## src/rtl/cpu_control_unit_if.sv

```systemverilog
// Control bundle between the hardwired sequencer and the 8-bit datapath.
// The sequencer drives through 'master'; the datapath side uses 'slave'.
interface cpu_control_unit_if;
    logic [15:0] IRout;
    logic [3:0]  ALU_Flag;
    logic [1:0]  RF_OutASel;
    logic [1:0]  RF_OutBSel;
    logic [1:0]  RF_FunSel;
    logic [3:0]  RF_RegSel;
    logic [1:0]  ARF_OutCSel;
    logic [1:0]  ARF_OutDSel;
    logic [1:0]  ARF_FunSel;
    logic [3:0]  ARF_RegSel;
    logic        IR_LH;
    logic        IR_En;
    logic [1:0]  IR_FunSel;
    logic [3:0]  ALU_FunSel;
    logic [1:0]  MuxASel;
    logic [1:0]  MuxBSel;
    logic        Mem_CS;
    logic        Mem_WR;
    logic [3:0]  Flags;
    logic        Halted;
    // Byte presented on the IR[7:0] mux input: PC_RESET during INIT, IR[7:0] otherwise.
    logic [7:0]  Imm_Out;

    modport master (
        input  IRout, ALU_Flag,
        output RF_OutASel, RF_OutBSel, RF_FunSel, RF_RegSel,
               ARF_OutCSel, ARF_OutDSel, ARF_FunSel, ARF_RegSel,
               IR_LH, IR_En, IR_FunSel, ALU_FunSel, MuxASel, MuxBSel,
               Mem_CS, Mem_WR, Flags, Halted, Imm_Out
    );

    modport slave (
        output IRout, ALU_Flag,
        input  RF_OutASel, RF_OutBSel, RF_FunSel, RF_RegSel,
               ARF_OutCSel, ARF_OutDSel, ARF_FunSel, ARF_RegSel,
               IR_LH, IR_En, IR_FunSel, ALU_FunSel, MuxASel, MuxBSel,
               Mem_CS, Mem_WR, Flags, Halted, Imm_Out
    );
endinterface

```

## src/rtl/cpu_control_unit.sv

```systemverilog
// Hardwired sequencer: INIT, two-byte fetch, one or two execute cycles, HALT.
// All control outputs are decoded combinationally from the current state and IR.
module cpu_control_unit #(
    parameter logic [7:0] PC_RESET = 8'h00
) (
    input  logic                   i_clk,
    input  logic                   i_rst,
    cpu_control_unit_if.master     io_ctl,
    output logic [2:0]             o_state
);
    typedef enum logic [2:0] {
        S_INIT = 3'd0,
        S_F_LO = 3'd1,
        S_F_HI = 3'd2,
        S_EX1  = 3'd3,
        S_EX2  = 3'd4,
        S_HALT = 3'd5
    } state_t;

    state_t      r_state;
    state_t      w_next;
    logic [3:0]  r_flags;
    logic        w_flags_we;
    logic [3:0]  w_op;
    logic [1:0]  w_dst;
    logic [1:0]  w_src;
    logic [3:0]  w_dst_en;

    assign w_op     = io_ctl.IRout[15:12];
    assign w_dst    = io_ctl.IRout[11:10];
    assign w_src    = io_ctl.IRout[9:8];
    assign w_dst_en = ~(4'b0001 << w_dst);

    assign o_state        = r_state;
    assign io_ctl.Flags   = r_flags;
    assign io_ctl.Halted  = (r_state == S_HALT);
    assign io_ctl.Imm_Out = (r_state == S_INIT) ? PC_RESET : io_ctl.IRout[7:0];

    always_ff @(posedge i_clk) begin
        if (i_rst) begin
            r_state <= S_INIT;
            r_flags <= 4'b0000;
        end else begin
            r_state <= w_next;
            if (w_flags_we) begin
                r_flags <= io_ctl.ALU_Flag;
            end
        end
    end

    always_comb begin
        w_next             = r_state;
        w_flags_we         = 1'b0;
        io_ctl.RF_OutASel  = 2'd0;
        io_ctl.RF_OutBSel  = 2'd0;
        io_ctl.RF_FunSel   = 2'd0;
        io_ctl.RF_RegSel   = 4'b1111;
        io_ctl.ARF_OutCSel = 2'd0;
        io_ctl.ARF_OutDSel = 2'd0;
        io_ctl.ARF_FunSel  = 2'd0;
        io_ctl.ARF_RegSel  = 4'b1111;
        io_ctl.IR_LH       = 1'b0;
        io_ctl.IR_En       = 1'b0;
        io_ctl.IR_FunSel   = 2'd0;
        io_ctl.ALU_FunSel  = 4'b0000;
        io_ctl.MuxASel     = 2'd0;
        io_ctl.MuxBSel     = 2'd0;
        io_ctl.Mem_CS      = 1'b1;
        io_ctl.Mem_WR      = 1'b0;

        case (r_state)
            S_INIT: begin
                io_ctl.MuxBSel    = 2'd2;
                io_ctl.ARF_FunSel = 2'd2;
                io_ctl.ARF_RegSel = 4'b1110;
                w_next            = S_F_LO;
            end
            S_F_LO, S_F_HI: begin
                // Memory at PC goes into the IR byte picked by IR_LH while PC steps.
                io_ctl.ARF_OutDSel = 2'd0;
                io_ctl.Mem_CS      = 1'b0;
                io_ctl.IR_En       = 1'b1;
                io_ctl.IR_FunSel   = 2'd2;
                io_ctl.IR_LH       = (r_state == S_F_HI);
                io_ctl.ARF_FunSel  = 2'd1;
                io_ctl.ARF_RegSel  = 4'b1110;
                w_next             = (r_state == S_F_LO) ? S_F_HI : S_EX1;
            end
            S_EX1: begin
                w_next = S_F_LO;
                case (w_op)
                    4'h0: begin
                        io_ctl.MuxASel   = 2'd2;
                        io_ctl.RF_FunSel = 2'd2;
                        io_ctl.RF_RegSel = w_dst_en;
                    end
                    4'h1, 4'h2: begin
                        io_ctl.MuxBSel    = 2'd2;
                        io_ctl.ARF_FunSel = 2'd2;
                        io_ctl.ARF_RegSel = 4'b1101;
                        w_next            = S_EX2;
                    end
                    4'h3, 4'h4, 4'h5, 4'h6, 4'h7: begin
                        io_ctl.RF_OutASel = w_dst;
                        io_ctl.RF_OutBSel = w_src;
                        io_ctl.MuxASel    = 2'd0;
                        io_ctl.RF_FunSel  = 2'd2;
                        io_ctl.RF_RegSel  = w_dst_en;
                        w_flags_we        = 1'b1;
                    end
                    4'h8, 4'h9, 4'hA: begin
                        io_ctl.RF_OutASel = w_src;
                        io_ctl.MuxASel    = 2'd0;
                        io_ctl.RF_FunSel  = 2'd2;
                        io_ctl.RF_RegSel  = w_dst_en;
                        w_flags_we        = 1'b1;
                    end
                    4'hB: begin
                        io_ctl.RF_FunSel = 2'd1;
                        io_ctl.RF_RegSel = w_dst_en;
                    end
                    4'hC: begin
                        io_ctl.RF_FunSel = 2'd0;
                        io_ctl.RF_RegSel = w_dst_en;
                    end
                    4'hD, 4'hE: begin
                        // BEQ tests the latched Z flag, never the live ALU flags.
                        if (w_op == 4'hD || r_flags[0]) begin
                            io_ctl.MuxBSel    = 2'd2;
                            io_ctl.ARF_FunSel = 2'd2;
                            io_ctl.ARF_RegSel = 4'b1110;
                        end
                    end
                    4'hF: begin
                        w_next = S_HALT;
                    end
                endcase
                case (w_op)
                    4'h3:    io_ctl.ALU_FunSel = 4'b0100;
                    4'h4:    io_ctl.ALU_FunSel = 4'b0110;
                    4'h5:    io_ctl.ALU_FunSel = 4'b0111;
                    4'h6:    io_ctl.ALU_FunSel = 4'b1000;
                    4'h7:    io_ctl.ALU_FunSel = 4'b1001;
                    4'h8:    io_ctl.ALU_FunSel = 4'b0010;
                    4'h9:    io_ctl.ALU_FunSel = 4'b1010;
                    4'hA:    io_ctl.ALU_FunSel = 4'b1011;
                    default: io_ctl.ALU_FunSel = 4'b0000;
                endcase
            end
            S_EX2: begin
                io_ctl.ARF_OutDSel = 2'd2;
                io_ctl.Mem_CS      = 1'b0;
                if (w_op == 4'h1) begin
                    io_ctl.MuxASel   = 2'd1;
                    io_ctl.RF_FunSel = 2'd2;
                    io_ctl.RF_RegSel = w_dst_en;
                end else begin
                    io_ctl.RF_OutASel = w_src;
                    io_ctl.ALU_FunSel = 4'b0000;
                    io_ctl.Mem_WR     = 1'b1;
                end
                w_next = S_F_LO;
            end
            S_HALT: begin
                w_next = S_HALT;
            end
            default: begin
                w_next = S_INIT;
            end
        endcase
    end
endmodule
```

## src/flat_wrapper.sv

```systemverilog
// flat-port wrapper written by rule: the top's interface ports become plain ports
module cpu_control_unit_flat 
#(
    parameter logic [7:0] PC_RESET = 8'h00
)
  (i_clk, i_rst, o_state, io_ctl_IRout, io_ctl_ALU_Flag, io_ctl_RF_OutASel, io_ctl_RF_OutBSel, io_ctl_RF_FunSel, io_ctl_RF_RegSel, io_ctl_ARF_OutCSel, io_ctl_ARF_OutDSel, io_ctl_ARF_FunSel, io_ctl_ARF_RegSel, io_ctl_IR_LH, io_ctl_IR_En, io_ctl_IR_FunSel, io_ctl_ALU_FunSel, io_ctl_MuxASel, io_ctl_MuxBSel, io_ctl_Mem_CS, io_ctl_Mem_WR, io_ctl_Flags, io_ctl_Halted, io_ctl_Imm_Out);
  cpu_control_unit_if io_ctl_i ();
  input  logic i_clk;
  input  logic i_rst;
  output logic [2:0] o_state;
  input wire logic [$bits(io_ctl_i.IRout)-1:0] io_ctl_IRout;
  input wire logic [$bits(io_ctl_i.ALU_Flag)-1:0] io_ctl_ALU_Flag;
  output wire logic [$bits(io_ctl_i.RF_OutASel)-1:0] io_ctl_RF_OutASel;
  output wire logic [$bits(io_ctl_i.RF_OutBSel)-1:0] io_ctl_RF_OutBSel;
  output wire logic [$bits(io_ctl_i.RF_FunSel)-1:0] io_ctl_RF_FunSel;
  output wire logic [$bits(io_ctl_i.RF_RegSel)-1:0] io_ctl_RF_RegSel;
  output wire logic [$bits(io_ctl_i.ARF_OutCSel)-1:0] io_ctl_ARF_OutCSel;
  output wire logic [$bits(io_ctl_i.ARF_OutDSel)-1:0] io_ctl_ARF_OutDSel;
  output wire logic [$bits(io_ctl_i.ARF_FunSel)-1:0] io_ctl_ARF_FunSel;
  output wire logic [$bits(io_ctl_i.ARF_RegSel)-1:0] io_ctl_ARF_RegSel;
  output wire logic [$bits(io_ctl_i.IR_LH)-1:0] io_ctl_IR_LH;
  output wire logic [$bits(io_ctl_i.IR_En)-1:0] io_ctl_IR_En;
  output wire logic [$bits(io_ctl_i.IR_FunSel)-1:0] io_ctl_IR_FunSel;
  output wire logic [$bits(io_ctl_i.ALU_FunSel)-1:0] io_ctl_ALU_FunSel;
  output wire logic [$bits(io_ctl_i.MuxASel)-1:0] io_ctl_MuxASel;
  output wire logic [$bits(io_ctl_i.MuxBSel)-1:0] io_ctl_MuxBSel;
  output wire logic [$bits(io_ctl_i.Mem_CS)-1:0] io_ctl_Mem_CS;
  output wire logic [$bits(io_ctl_i.Mem_WR)-1:0] io_ctl_Mem_WR;
  output wire logic [$bits(io_ctl_i.Flags)-1:0] io_ctl_Flags;
  output wire logic [$bits(io_ctl_i.Halted)-1:0] io_ctl_Halted;
  output wire logic [$bits(io_ctl_i.Imm_Out)-1:0] io_ctl_Imm_Out;
  assign io_ctl_i.IRout = io_ctl_IRout;
  assign io_ctl_i.ALU_Flag = io_ctl_ALU_Flag;
  assign io_ctl_RF_OutASel = io_ctl_i.RF_OutASel;
  assign io_ctl_RF_OutBSel = io_ctl_i.RF_OutBSel;
  assign io_ctl_RF_FunSel = io_ctl_i.RF_FunSel;
  assign io_ctl_RF_RegSel = io_ctl_i.RF_RegSel;
  assign io_ctl_ARF_OutCSel = io_ctl_i.ARF_OutCSel;
  assign io_ctl_ARF_OutDSel = io_ctl_i.ARF_OutDSel;
  assign io_ctl_ARF_FunSel = io_ctl_i.ARF_FunSel;
  assign io_ctl_ARF_RegSel = io_ctl_i.ARF_RegSel;
  assign io_ctl_IR_LH = io_ctl_i.IR_LH;
  assign io_ctl_IR_En = io_ctl_i.IR_En;
  assign io_ctl_IR_FunSel = io_ctl_i.IR_FunSel;
  assign io_ctl_ALU_FunSel = io_ctl_i.ALU_FunSel;
  assign io_ctl_MuxASel = io_ctl_i.MuxASel;
  assign io_ctl_MuxBSel = io_ctl_i.MuxBSel;
  assign io_ctl_Mem_CS = io_ctl_i.Mem_CS;
  assign io_ctl_Mem_WR = io_ctl_i.Mem_WR;
  assign io_ctl_Flags = io_ctl_i.Flags;
  assign io_ctl_Halted = io_ctl_i.Halted;
  assign io_ctl_Imm_Out = io_ctl_i.Imm_Out;
  cpu_control_unit #(.PC_RESET(PC_RESET)) u_core (.i_clk(i_clk), .i_rst(i_rst), .io_ctl(io_ctl_i), .o_state(o_state));
endmodule
```

## config.mk

```make
export PLATFORM = asap7
export DESIGN_NAME = cpu_control_unit_flat
export DESIGN_NICKNAME = d
export VERILOG_FILES = /design/src/rtl/cpu_control_unit_if.sv /design/src/rtl/cpu_control_unit.sv /design/src/flat_wrapper.sv
export SDC_FILE = /design/constraint.sdc
export NUM_CORES = 1
export LEC_CHECK = 0
export BUFFER_PORTS_ARGS = -buffer_cell BUFx2_ASAP7_75t_R
export CAP_MARGIN = 20
export CORE_MARGIN = 1
export CORE_UTILIZATION = 39
export CORNER = BC
export CTS_BUF_LIST = BUFx16f_ASAP7_75t_R
export DETAILED_ROUTE_END_ITERATION = 10
export MAX_ROUTING_LAYER = M5
export PLACE_DENSITY = 0.76
export SLEW_MARGIN = 5
export SYNTH_ARGS = -nofsm -noshare
export SYNTH_HDL_FRONTEND = slang
export SYNTH_SLANG_ARGS = --single-unit
export TNS_END_PERCENT = 20
```

## constraint.sdc

```tcl
# times in ps, capacitances in fF
create_clock -name i_clk -period 210 [get_ports i_clk]
set_clock_uncertainty 15 [all_clocks]
set_input_delay 42 -clock i_clk [delete_from_list [all_inputs] [get_ports i_clk]]
set_output_delay 42 -clock i_clk [all_outputs]
set_load 0.5 [all_outputs]
```

Word-level counts from Yosys, hierarchy flattened
Memories as Yosys holds them, arrays and structs flattened.
Cells that the tools add are included.
{ "word_totals": {"input_bits": 22, "output_inout_bits": 50, "wordCells": 74, "n_memories": 1, "rom_bits": 64, "ff_bits": 7} }
{ "memory_table": {"columns": ["name", "depth", "width", "rd", "rd_ports_with_merged_regs", "write_ports", "line", "text"], "rows": [
  ["(no name shown)", 16, 4, 1, 0, 0, "cpu_control_unit.sv:138", "case (w_op)"]
]} }
{ "op_classes": {"n_eq_ne": 20, "bitwise": 1, "shifts": 1, "n_mux": 35, "n_reduce_logical": 14} }
{ "ops": {"columns": ["operator", "n"], "rows": [
  ["$eq A4 B4 Y1 const B", 8],
  ["$pmux W2 S2", 7],
  ["$pmux W4 S2", 3],
  ["$eq A4 B3 Y1 const B", 4],
  ["$mux W2", 8],
  ["$mux W4", 3],
  ["$pmux W3 S4", 1],
  ["$reduce_or A11 Y1", 1],
  ["$mux W1", 10],
  ["$reduce_or A3 Y1", 3],
  ["$reduce_or A9 Y1", 1],
  ["$eq A4 B2 Y1 const B", 2],
  ["$mux W8", 1],
  ["$reduce_or A2 Y1", 4],
  ["$reduce_or A8 Y1", 1],
  ["$eq A3 B2 Y1 const B", 2],
  ["$eq A3 B3 Y1 const B", 2],
  ["$pmux W2 S3", 1],
  ["$pmux W3 S2", 1],
  ["$reduce_or A5 Y1", 1],
  ["$eq A4 B1 Y1 const B", 1],
  ["$logic_not A4 Y1", 1],
  ["$not A4 Y4", 1],
  ["$shl A1 B2 Y4 const A", 1],
  ["3 further kinds", 3]
]} }

Logic depth before layout (Yosys ltp)
Gate-level depths: netlist of run 1.
{ "depth": {"depth_word": 5, "mapped_depth": 8} }

Least setup slack after synthesis of run 1
Ideal clock, no wire load.
{ "synth_timing": {"kind": "register -> output", "startpoint": "reg u_core.r_state[0], in the netlist u_core.o_state[0]", "endpoint": "out io_ctl_MuxBSel[1]", "path_stages_with_launch": 8, "setup_slack_ps": -2.7, "arrival_time_ps": 155.7, "required_time_ps": 153.0, "path_cell_list": "DFFHQNx1 INVx2 AND3x4 BUFx4f BUFx6f NOR2x1 AOI21x1 BUFx2"} }
{ "synth_via": {"elab_chain_cells": 2, "elab_cells_between_ends": 3} }
{ "synth_lines": {"columns": ["item", "line", "text"], "rows": [
  ["start, declared", "cpu_control_unit.sv:20", "state_t r_state;"],
  ["start signal, assigned", "cpu_control_unit.sv:44", "r_state <= w_next;"],
  ["$eq A3 B2 Y1 or $logic_not A3 Y1 (tied branches)", "cpu_control_unit.sv:71", "case (r_state)"],
  ["$pmux W2 S2 (*)", "cpu_control_unit.sv:71", null],
  ["end, declared", "flat_wrapper.sv:26", "output wire logic [$bits(io_ctl_i.MuxBSel)-1:0] io_ctl_MuxBSel;"]
]} }
Every way passes the cells marked *; elsewhere a longest branch is shown, timed or not.

Worst setup path in the final report of run 1
{ "layout_timing": {"startpoint": "reg u_core.r_state[2], in the netlist u_core.o_state[2]", "endpoint": "out io_ctl_RF_RegSel[3]"} }
{ "layout_via": {"elab_chain_cells": 2, "elab_cells_between_ends": 3} }
{ "layout_lines": {"columns": ["item", "line", "text"], "rows": [
  ["$eq A3 B3 Y1 or $eq A3 B2 Y1 (tied branches)", "cpu_control_unit.sv:71", null],
  ["$pmux W4 S2 (*)", "cpu_control_unit.sv:71", null],
  ["end, declared", "flat_wrapper.sv:16", "output wire logic [$bits(io_ctl_i.RF_RegSel)-1:0] io_ctl_RF_RegSel;"]
]} }
Marks and branches as above.

==> results of run 1 <==
-- sequential cells by signal, summed over array words and instances (netlist names) --
register,count
u_core.io_ctl.Flags,4
u_core.o_state,3
-- cell type report --
| type | instances | area share (%) |
|---|---|---|
| Multi-Input combinational cell | 82 | 40.16 |
| Timing Repair Buffer | 92 | 35.14 |
| Sequential cell | 7 | 9.438 |
| Tap cell | 42 | 5.622 |
| Clock buffer | 3 | 4.418 |
| Inverter | 16 | 3.614 |
| Tie cell | 7 | 1.406 |
| Clock inverter | 1 | 0.2008 |
-- power groups by stage --
stage | clock [uW] | sequential, uW | combinational, uW
global route | 167 | 59.6 | 155
detailed placement | 0 | 60.3 | 136
floorplan | 0 | 60.6 | 87.5
finish | 162 | 59.5 | 148
CTS | 164 | 59.5 | 148
global placement | 0 | 60.3 | 134
-- layer usage --
metal | vias up | track usage (%) | wire length, um
M2 | 680 | 14.40 | 126
M7 | - | - | 0
M5 | 0 | 3.314 | 30
M3 | 93 | 16.38 | 171
M6 | 0 | - | 0
M1 | 563 | - | -
M4 | 35 | 2.986 | 37
-- final timing paths --
check                               from                endpoint
setup / recovery       u_core.o_state[2]     io_ctl_RF_RegSel[3]
hold / removal                     i_rst       u_core.o_state[2]
setup reg to reg       u_core.o_state[0]  u_core.io_ctl.Flags[2]
hold reg to reg   u_core.io_ctl.Flags[1]  u_core.io_ctl.Flags[1]
-- cell families (layout without fill, tap and decap cells) --
group                     after synthesis  after routing  synth area share [%]
and+or+nand+nor                        55             55                 41.17
AOI/OAI and AO/OA                      24             24                 20.42
other                                   2              7                0.6623
xor gates and xnor gates                3              3                 3.642
buffers and inverters                  34            112                 18.65
DFF                                     7              7                 15.45
-- metrics by stage --
step	power (uW)	util, %	instance area (um^2)	worst slack [ps]
floorplan	148.1	-	13.44	0.1400
global placement	194.7	60.30	19.76	-9.125
detailed placement	196.4	60.30	19.76	-10.33
CTS	371.6	66.49	21.78	-19.49
global route	381.1	66.49	21.78	-25.17
finish	369.7	66.49	21.78	-19.73
-- what timing repair did --
item,CTS,global route
pin swaps,14,7
endpoints found under the setup margin,31,30
resized for setup,25,0
setup buffers,5,0
-- cells in the mapped netlist, drive strengths merged (2+ instances only) --
library cell,number
NAND2,7
NOR2,7
AND3,11
AOI211,2
AND2,15
BUF,18
AOI21,4
XOR2,2
AND4,2
DFFHQN,7
OA211,4
OA21,3
INV,16
AO32,3
OR3,9
AO21,7
-- worst reg2reg max path, stage delays in order (launching register included) --
cell      delay (ps)
DFFHQNx2          48
INVx2             14
AND3x4            27
BUFx3             20
AO21x1            13
OA211x2           19
==> metrics.md, run 1 <==
| Metric | Value |
|---|---|
| Reg area | 2.056 um^2 |
| Commonest non-fill, non-tap cell in the layout | BUFx2 |
| Detail Route Antenna Nets | 0 |
| Fin. max-slew vios | 0 |
| Fin nets | 231 |
| Clock buffer depth | 2 |
| First-pass GRT wire length | 598 um |
| Slowest cell on the critical path | DFFHQNx1 |
| Worst path max stage delay | 44 ps |
| Crit end category | output port |
| Unrepaired setup endpoints after global routing | true |
| Overall die area | 61.14 um^2 |
| Worst-skew pair later-pin latency | 26 ps |
| Top FF cell, synth | DFFHQNx1 |
| Mean area per synthesized cell | 0.1057 um^2 |
| Antenna diodes | 0 |
| HP Class | in2reg |
| Fillers | 184 |
| Num rows | 21 |
| Chip Width | 7.819 um |
| Reg2reg path depth | 5 |
| Leakage | 0.01668 uW |
| Vias per cell | 5.484 |
| Pwr dens | 16,970 mW/mm^2 |
| CTS tree | done |
| Fmax | 4353 MHz |
| Status | finished, violations left |
| Area grow syn2layout | 64.91% |
| Worst EP required | 153 ps |
| CORE AREA | 32.76 um^2 |
| Routability cong. | 0.5597 |
| CTS clk-pin slew, worst paths | 6 ps |
| Number of buffers created by CTS | 3 |
| Crit path depth | 5 |
| Setup Crit Path Kind | reg2out |
| Placed insts | 241 |
| Drt total wl | 366 um |
| GRT overflow | 0 |
| Slew HR | 89.29% |
| Worst-path cell chain | INVx2 -> AND5x2 -> OAI22x1 -> OR3x2 -> BUFx3 |
| Worst hold path depth | 2 |
| Switch share | 26.00% |
| Non-Filler Instances | 250 |
| Net load switching power | 96.12 uW |
| Yosys top cell area share | 15.45% |
| Synth unique cells | 34 |
| Post-Syn Area | 13.21 um^2 |
| Final worst path period need | 229.7 ps |
| Startpoint types | flop |
| CTS root buffer | BUFx16f |
| Power share of the sequential group | 16.1% |
| Max IR drop VDD | 18.25 mV |
| DRT iter0 DRCs | 13 |
| DR WL/cell | 1.464 um |
| Buf/Inv on CP | 2 |
| Clock Sinks | 7 |
| Area of the multi-input gates | 8.748 um^2 |
| Async SR Flop Fraction | 0% |
| Mapped Cells | 125 |
| Largest net degree at the start of global routing | 11 |
| Initial Utilization | 40.32% |
| Crit path DAT | 173 ps |
| Clock share of power | 43.9% |
| FF+latch count, synth | 7 |
| Share of post-route cells with drive strength above 1 | 65.38% |
| Internal power | 273.5 uW |
| Yosys warning count | 1 |
| # H-tree levels | 1 |
| Final setup margin | -19.73 ps |
| Yosys top cell by area | DFFHQNx1 |
| Seq/Total Area, Yosys | 15.45% |
| Worst-path maximum fanout | 5 |
| GRT Resource Usage Total | 9.937% |
| Setup violators final | 26 |
| Reg2Reg Setup Slack | 44 ps |
| Crit-path leading delay family | simple AND/OR/NAND/NOR gates |
| Final Hold Viols | 0 |
| Commonest non-fill, non-tap cells in the layout | 49 x BUFx2, 37 x BUFx3, 14 x AND2x2 |
| Vias | 1,371 |
| DR DRC count | 0 |
| Vias in the first global route | 1,390 |
| Num ports | 72 |
| Top cells by area, synth | DFFHQNx1 15%, AND2x2 9.3%, AND3x1 6.6% |
| Cts hold-fix bufs | 0 |
| Die height | 7.819 um |
| HPWL after DPL | 315.7 um |
| Number of port buffers | 64 |
| Violated checks | negative setup slack |
| Worst-margin pin slew | 34.26 ps |
| Max-cap violations | 0 |
| Drt first pass iters | 2 |
| Period utilization | 109.4% |
| TNS Setup | -268.4 ps |
| Gate power share | 40.0% |
| Final hold slack | 11.10 ps |
(Power assumes the default switching activity.)
==> inputs of run 2 (changes only) <==
Settings changed: RECOVER_POWER set to 100, REMOVE_ABC_BUFFERS set to 1.
==> metrics.md, run 2 (synthesis results as in run 1) <==
| Metric | Value |
|---|---|
| Cts hold-fix bufs | 0 (unchanged) |
| CTS root buffer | BUFx16f |
| Final Hold Viols | 0 (unchanged) |
| Vias in the first global route | 1,370 (-1.4%) |
| DR WL/cell | 1.422 um (-2.9%) |
| DRT iter0 DRCs | 15 (+2) |
| Violated checks | negative setup slack |
| Status | finished, violations left |
| Fin. max-slew vios | 0 (unchanged) |
| Commonest non-fill, non-tap cells in the layout | 53 x BUFx2, 35 x BUFx3, 14 x AND2x2 |
| Crit path DAT | 173 ps (about the same) |
| Number of port buffers | 64 (unchanged) |
| HPWL after DPL | 309.3 um (-2.0%) |
| # H-tree levels | 1 (unchanged) |
| Crit end category | output port |
| Final worst path period need | 230.0 ps (+0.2262 ps) |
| Net load switching power | 94.35 uW (-1.8%) |
| Largest net degree at the start of global routing | 10 (-1) |
| Worst-margin pin slew | 34.37 ps (+0.1066 ps) |
| Vias | 1,350 (-1.5%) |
| Period utilization | 109.5% (about the same) |
| CTS clk-pin slew, worst paths | 6 ps (about the same) |
| Max-cap violations | 0 (unchanged) |
| Clock share of power | 44.6% (+0.7 points) |
| Fmax | 4349 MHz (about the same) |
| Antenna diodes | 0 (unchanged) |
| Die height | 7.819 um (unchanged) |
| Vias per cell | 5.422 (-1.1%) |
| Pwr Total | 363.6 uW (-1.6%) |
| GRT overflow | 0 (unchanged) |
| Num ports | 72 (unchanged) |
| Startpoint types | flop |
| Overall die area | 61.14 um^2 (unchanged) |
| Area grow syn2layout | 61.60% |
| Final setup margin | -19.96 ps (-0.2262 ps) |
| Setup Crit Path Kind | reg2out |
| Drt first pass iters | 2 (unchanged) |
| CORE AREA | 32.76 um^2 (unchanged) |
| Max IR drop VDD | 13.54 mV (-26%) |
| Detail Route Antenna Nets | 0 (unchanged) |
| CTS tree | done |
| Power share of the sequential group | 16.4% (+0.3 points) |
| HP Class | in2reg |
| Share of post-route cells with drive strength above 1 | 63.77% (-1.6 points) |
| Num rows | 21 (unchanged) |
| Leakage | 0.01604 uW (-3.8%) |
| Clock buffer depth | 2 (unchanged) |
| Final hold slack | 9.528 ps (-1.574 ps) |
| Worst-path maximum fanout | 7 (+2) |
| Largest register FFs | 4 (unchanged) |
| Worst EP required | 153 ps (about the same) |
| Number of buffers created by CTS | 3 (unchanged) |
| Commonest non-fill, non-tap cell in the layout | BUFx2 |
| Routability cong. | 0.6038 (+7.9%) |
| Switch share | 25.95% (-0.054 points) |
| DR DRC count | 0 (unchanged) |
| Internal power | 269.3 uW (-1.6%) |
| Setup violators final | 30 (+15%) |
| Fin nets | 230 (-0.43%) |
| TNS Setup | -359.1 ps (-90.68 ps) |
| Chip Width | 7.819 um (unchanged) |
| Unrepaired setup endpoints after global routing | true |
| Clock Sinks | 7 (unchanged) |
| Gate power share | 39.0% (-1.0 points) |
| Pwr dens | 17,040 mW/mm^2 (+0.38%) |
| Initial Utilization | 40.32% (unchanged) |
| GRT Resource Usage Total | 9.641% (-0.30 points) |
| First-pass GRT wire length | 576 um (-3.7%) |
| Drt total wl | 354 um (-3.3%) |
| Worst-skew pair later-pin latency | 27 ps (about the same) |
| Slew HR | 89.26% (about the same) |
-- run 2: final timing paths --
path                            slack [ps]                      to  cells after the start                   start
worst max-delay path                   -20    io_ctl_RF_OutASel[0]                      6       u_core.o_state[1]
worst min-delay path                    10       u_core.o_state[2]                      2                   i_rst
worst max register to register          42  u_core.io_ctl.Flags[3]                      6       u_core.o_state[1]
worst min register to register          52  u_core.io_ctl.Flags[2]                      3  u_core.io_ctl.Flags[2]
-- run 2: power by group through the flow --
stage,registers (uW),logic (uW),clock network [uW]
after detailed placement,60.6,135,0
after CTS,59.7,143,163
after global placement,60.5,134,0
after floorplan,63.6,63.9,0
after global routing,59.9,148,165
final,59.7,142,162
-- run 2: cell type report --
class                   instances  area (um^2)
fillers                       192        11.42
multi-input cells              82        8.617
repair buffers                 91        7.363
flip-flops and latches          7        2.041
well taps                      42        1.225
clock buffers                   3       0.9623
inverters                      16       0.7873
tie cells                       7       0.3062
clock inverters                 1      0.04374
-- run 2: what timing repair did --
action	CTS	global route
endpoints found under the setup margin	31	31
setup buffers	4	0
gates cloned	0	0
pin swaps	14	4
resized for setup	14	0
endpoints found under the hold margin	0	0
-- run 2: metrics by stage --
stage	setup WS [ps]	util, %	instances	cell area [um^2]
after floorplan	3.105	-	112	11.72
after global placement	-7.273	60.44	241	19.80
after detailed placement	-9.483	60.44	241	19.80
after CTS	-20.78	65.20	249	21.36
after global routing	-24.30	65.15	249	21.35
final	-19.96	65.15	249	21.35
-- run 2: metal layers --
layer  up-vias  GRT usage, %  routed length [um]
M1         562             -                   -
M2         650         13.75                 116
M3         105         14.40                 161
M4          33         3.542                  44
M5           0         4.827                  31
M6           0             -                   0
M7           -             -                   0
-- run 2: worst max-delay path: stages, from the launching register on --
cell,delay [ps]
DFFHQNx1,42
BUFx6f,17
INVx4,5
AND3x4,22
AO32x1,24
AO32x1,22
BUFx3,13
==> inputs of run 3 (changes only) <==
==> constraint.sdc (replaced) <==
# times in ps, capacitances in fF
create_clock -name i_clk -period 210 [get_ports i_clk]
set_clock_uncertainty 15 [all_clocks]
set_input_delay 10.5 -clock i_clk [delete_from_list [all_inputs] [get_ports i_clk]]
set_output_delay 10.5 -clock i_clk [all_outputs]
set_load 0.5 [all_outputs]
==> metrics.md, run 3 (synthesis results as in run 1) <==
| Metric | Value |
|---|---|
| Final setup margin | 3.998 ps (+23.96 ps) |
| Final Hold Viols | 0 (unchanged) |
| Max IR drop VDD | 11.32 mV (-16%) |
| Status | complete, no violations |
| Slowest cell on the critical path | DFFHQNx1 |
| Placement Setup Slack | 17.89 ps (+27.37 ps) |
| Fin. max-slew vios | 0 (unchanged) |
| Worst EP required | 185 ps (+32 ps) |
| Period utilization | 98.10% (-11 points) |
| Worst path max stage delay | 47 ps (+5 ps) |
| Overall die area | 61.14 um^2 (unchanged) |
| Non-Filler Instances | 234 (-6.0%) |
| Vias in the first global route | 1,281 (-6.5%) |
| Largest net degree at the start of global routing | 14 (+4) |
| M3 GRT Util | 12.63% (-1.8 points) |
| First-pass GRT wire length | 555 um (-3.6%) |
| M2 Resource Use GR | 15.02% (+1.3 points) |
| Commonest non-fill, non-tap cell in the layout | BUFx2 |
| Area grow syn2layout | 48.68% |
| Critical Path End | io_ctl_RF_RegSel[1] |
| Num ports | 72 (unchanged) |
| Die height | 7.819 um (unchanged) |
| Switch share | 26.37% (+0.42 points) |
| GRT Resource Usage Total | 9.183% (-0.46 points) |
| GR peak layer | M2 |
| Worst-path cell chain | AND2x4 -> AND5x2 -> OAI22x1 -> OR3x2 -> BUFx2 |
| Slew HR | 84.89% (-4.4 points) |
| Crit path depth | 5 (-1) |
| Routability cong. | 0.5793 (-4.1%) |
| Initial Utilization | 40.32% (unchanged) |
| Buf/Inv on CP | 1 (-2) |
| Reg2Reg Setup Slack | 49 ps (+7 ps) |
| Final worst path period need | 206.0 ps (-23.96 ps) |
| Crit-path leading delay family | simple AND/OR/NAND/NOR gates |
| Chip Width | 7.819 um (unchanged) |
| Leakage | 0.01391 uW (-13%) |
| Worst-skew pair later-pin latency | 27 ps (about the same) |
| M4 Usage GRT | 1.944% (-1.6 points) |
| Worst-path maximum fanout | 4 (-3) |
| Antenna diodes | 0 (unchanged) |
| Share of post-route cells with drive strength above 1 | 61.46% (-2.3 points) |
| Vias per cell | 5.581 (+2.9%) |
| Setup violators final | 0 (-100%) |
| Crit path DAT | 181 ps (+8 ps) |
| DR WL/cell | 1.517 um (+6.7%) |
| Clock buffer depth | 2 (unchanged) |
| Worst-margin pin slew | 48.37 ps (+14.00 ps) |
| TNS Setup | 0 ps (+359.1 ps) |
| CTS clk-pin slew, worst paths | 6 ps (about the same) |
| Num rows | 21 (unchanged) |
| CORE AREA | 32.76 um^2 (unchanged) |
| Worst R2R End | u_core.io_ctl.Flags[3] |
| DRT iter0 DRCs | 15 (unchanged) |
| DR DRC count | 0 (unchanged) |
| Number of buffers created by CTS | 3 (unchanged) |
| Reg2reg path depth | 4 (-2) |
| Number of port buffers | 64 (unchanged) |
| Pwr Total | 345.4 uW (-5.0%) |
| Fin nets | 215 (-6.5%) |
| Pwr dens | 17,590 mW/mm^2 (+3.2%) |
| Fmax | 4854 MHz (+12%) |
| GRT overflow | 0 (unchanged) |
| Placed insts | 220 (-8.7%) |
| Drt total wl | 355 um (+0.28%) |
| Drt first pass iters | 2 (unchanged) |
| Clock Sinks | 7 (unchanged) |
| Net load switching power | 91.09 uW (-3.5%) |
| # H-tree levels | 1 (unchanged) |
| Vias | 1,306 (-3.3%) |
| HP Class | in2reg |
| Startpoint types | flop |
| Critical R2R Launch | u_core.o_state[0] |
| Detail Route Antenna Nets | 0 (unchanged) |
| Internal power | 254.3 uW (-5.5%) |
| Commonest non-fill, non-tap cells in the layout | 70 x BUFx2, 14 x INVx1, 14 x AND2x2 |
| Unrepaired setup endpoints after global routing | true |
| Power share of the sequential group | 17.6% (+1.2 points) |
| CTS tree | done |
| CP startpoint | u_core.o_state[1] |
| CTS root buffer | BUFx16f |
| HPWL after DPL | 287.5 um (-7.0%) |
| Setup Crit Path Kind | reg2out |
| Largest register FFs | 4 (unchanged) |
| Gate power share | 35.4% (-3.6 points) |
| Crit end category | output port |
| Clock share of power | 47.0% (+2.4 points) |
| Max-cap violations | 0 (unchanged) |
==> run 3: cell types whose count changed in the layout (fill, tap and decap cells not counted), sizes merged <==
cell  change
BUF      -16
AND3      +1
==> run 3: final cells by class <==
cell class | count | area, um^2
fillers | 193 | 13.12
multi-input cells | 83 | 8.719
repair buffers | 75 | 5.540
flip-flops and latches | 7 | 2.070
well taps | 42 | 1.225
clock buffers | 3 | 0.9623
inverters | 16 | 0.7727
tie cells | 7 | 0.3062
clock inverters | 1 | 0.04374
==> run 3: worst min-delay path by stage <==
stage | from | end | slack, ps | cells after the start
detailed placement | i_rst | u_core.o_state[0] | 7 | 2
global placement | i_rst | u_core.o_state[2] | 7 | 2
finish | io_ctl_ALU_Flag[0] | u_core.io_ctl.Flags[0] | 2 | 3
CTS | io_ctl_ALU_Flag[0] | u_core.io_ctl.Flags[0] | 2 | 3
global route | io_ctl_ALU_Flag[0] | u_core.io_ctl.Flags[0] | 2 | 3
floorplan | i_rst | u_core.o_state[0] | -9 | 1
==> run 3: worst reg2reg max path: stages, from the launching register on <==
cell and delay [ps]:
DFFHQNx2 47, INVx2 14, AND3x2 38, AO21x1 17, OA211x2 19
==> run 3: power by group through the flow <==
stage	combinational, uW	sequential, uW	clock, uW
finish	122	60.8	162
global placement	115	61.9	0
CTS	120	61.7	163
detailed placement	116	62.2	0
floorplan	63.9	63.6	0
global route	128	61.1	167
==> run 3: repair_timing <==
| action | 4_1_cts | 5_1_grt |
|---|---|---|
| pin swaps | 1 | 0 |
| hold buffers | 6 | 0 |
| setup buffers | 0 | 3 |
| endpoints found under the setup margin | 6 | 8 |
| hold endpoints to repair | 7 | 0 |
| gates cloned | 1 | 0 |
| resized for setup | 2 | 1 |
==> run 3: per-stage QoR <==
step / instance area [um^2] / hold WS (ps) / util [%]
floorplan: 11.72 / -9.235 / -
global placement: 17.79 / 7.253 / 54.29
detailed placement: 17.79 / 6.963 / 54.29
CTS: 19.36 / 2.239 / 59.10
global route: 19.64 / 1.976 / 59.95
finish: 19.64 / 2.273 / 59.95
==> run 3: metal layers <==
metal	part of all wire, %	routed length, um	up-vias
M5	9.9	35	0
M6	0	0	0
M7	0	0	-
M4	8.5	30	34
M2	39	139	643
M3	42	148	95
M1	-	-	534
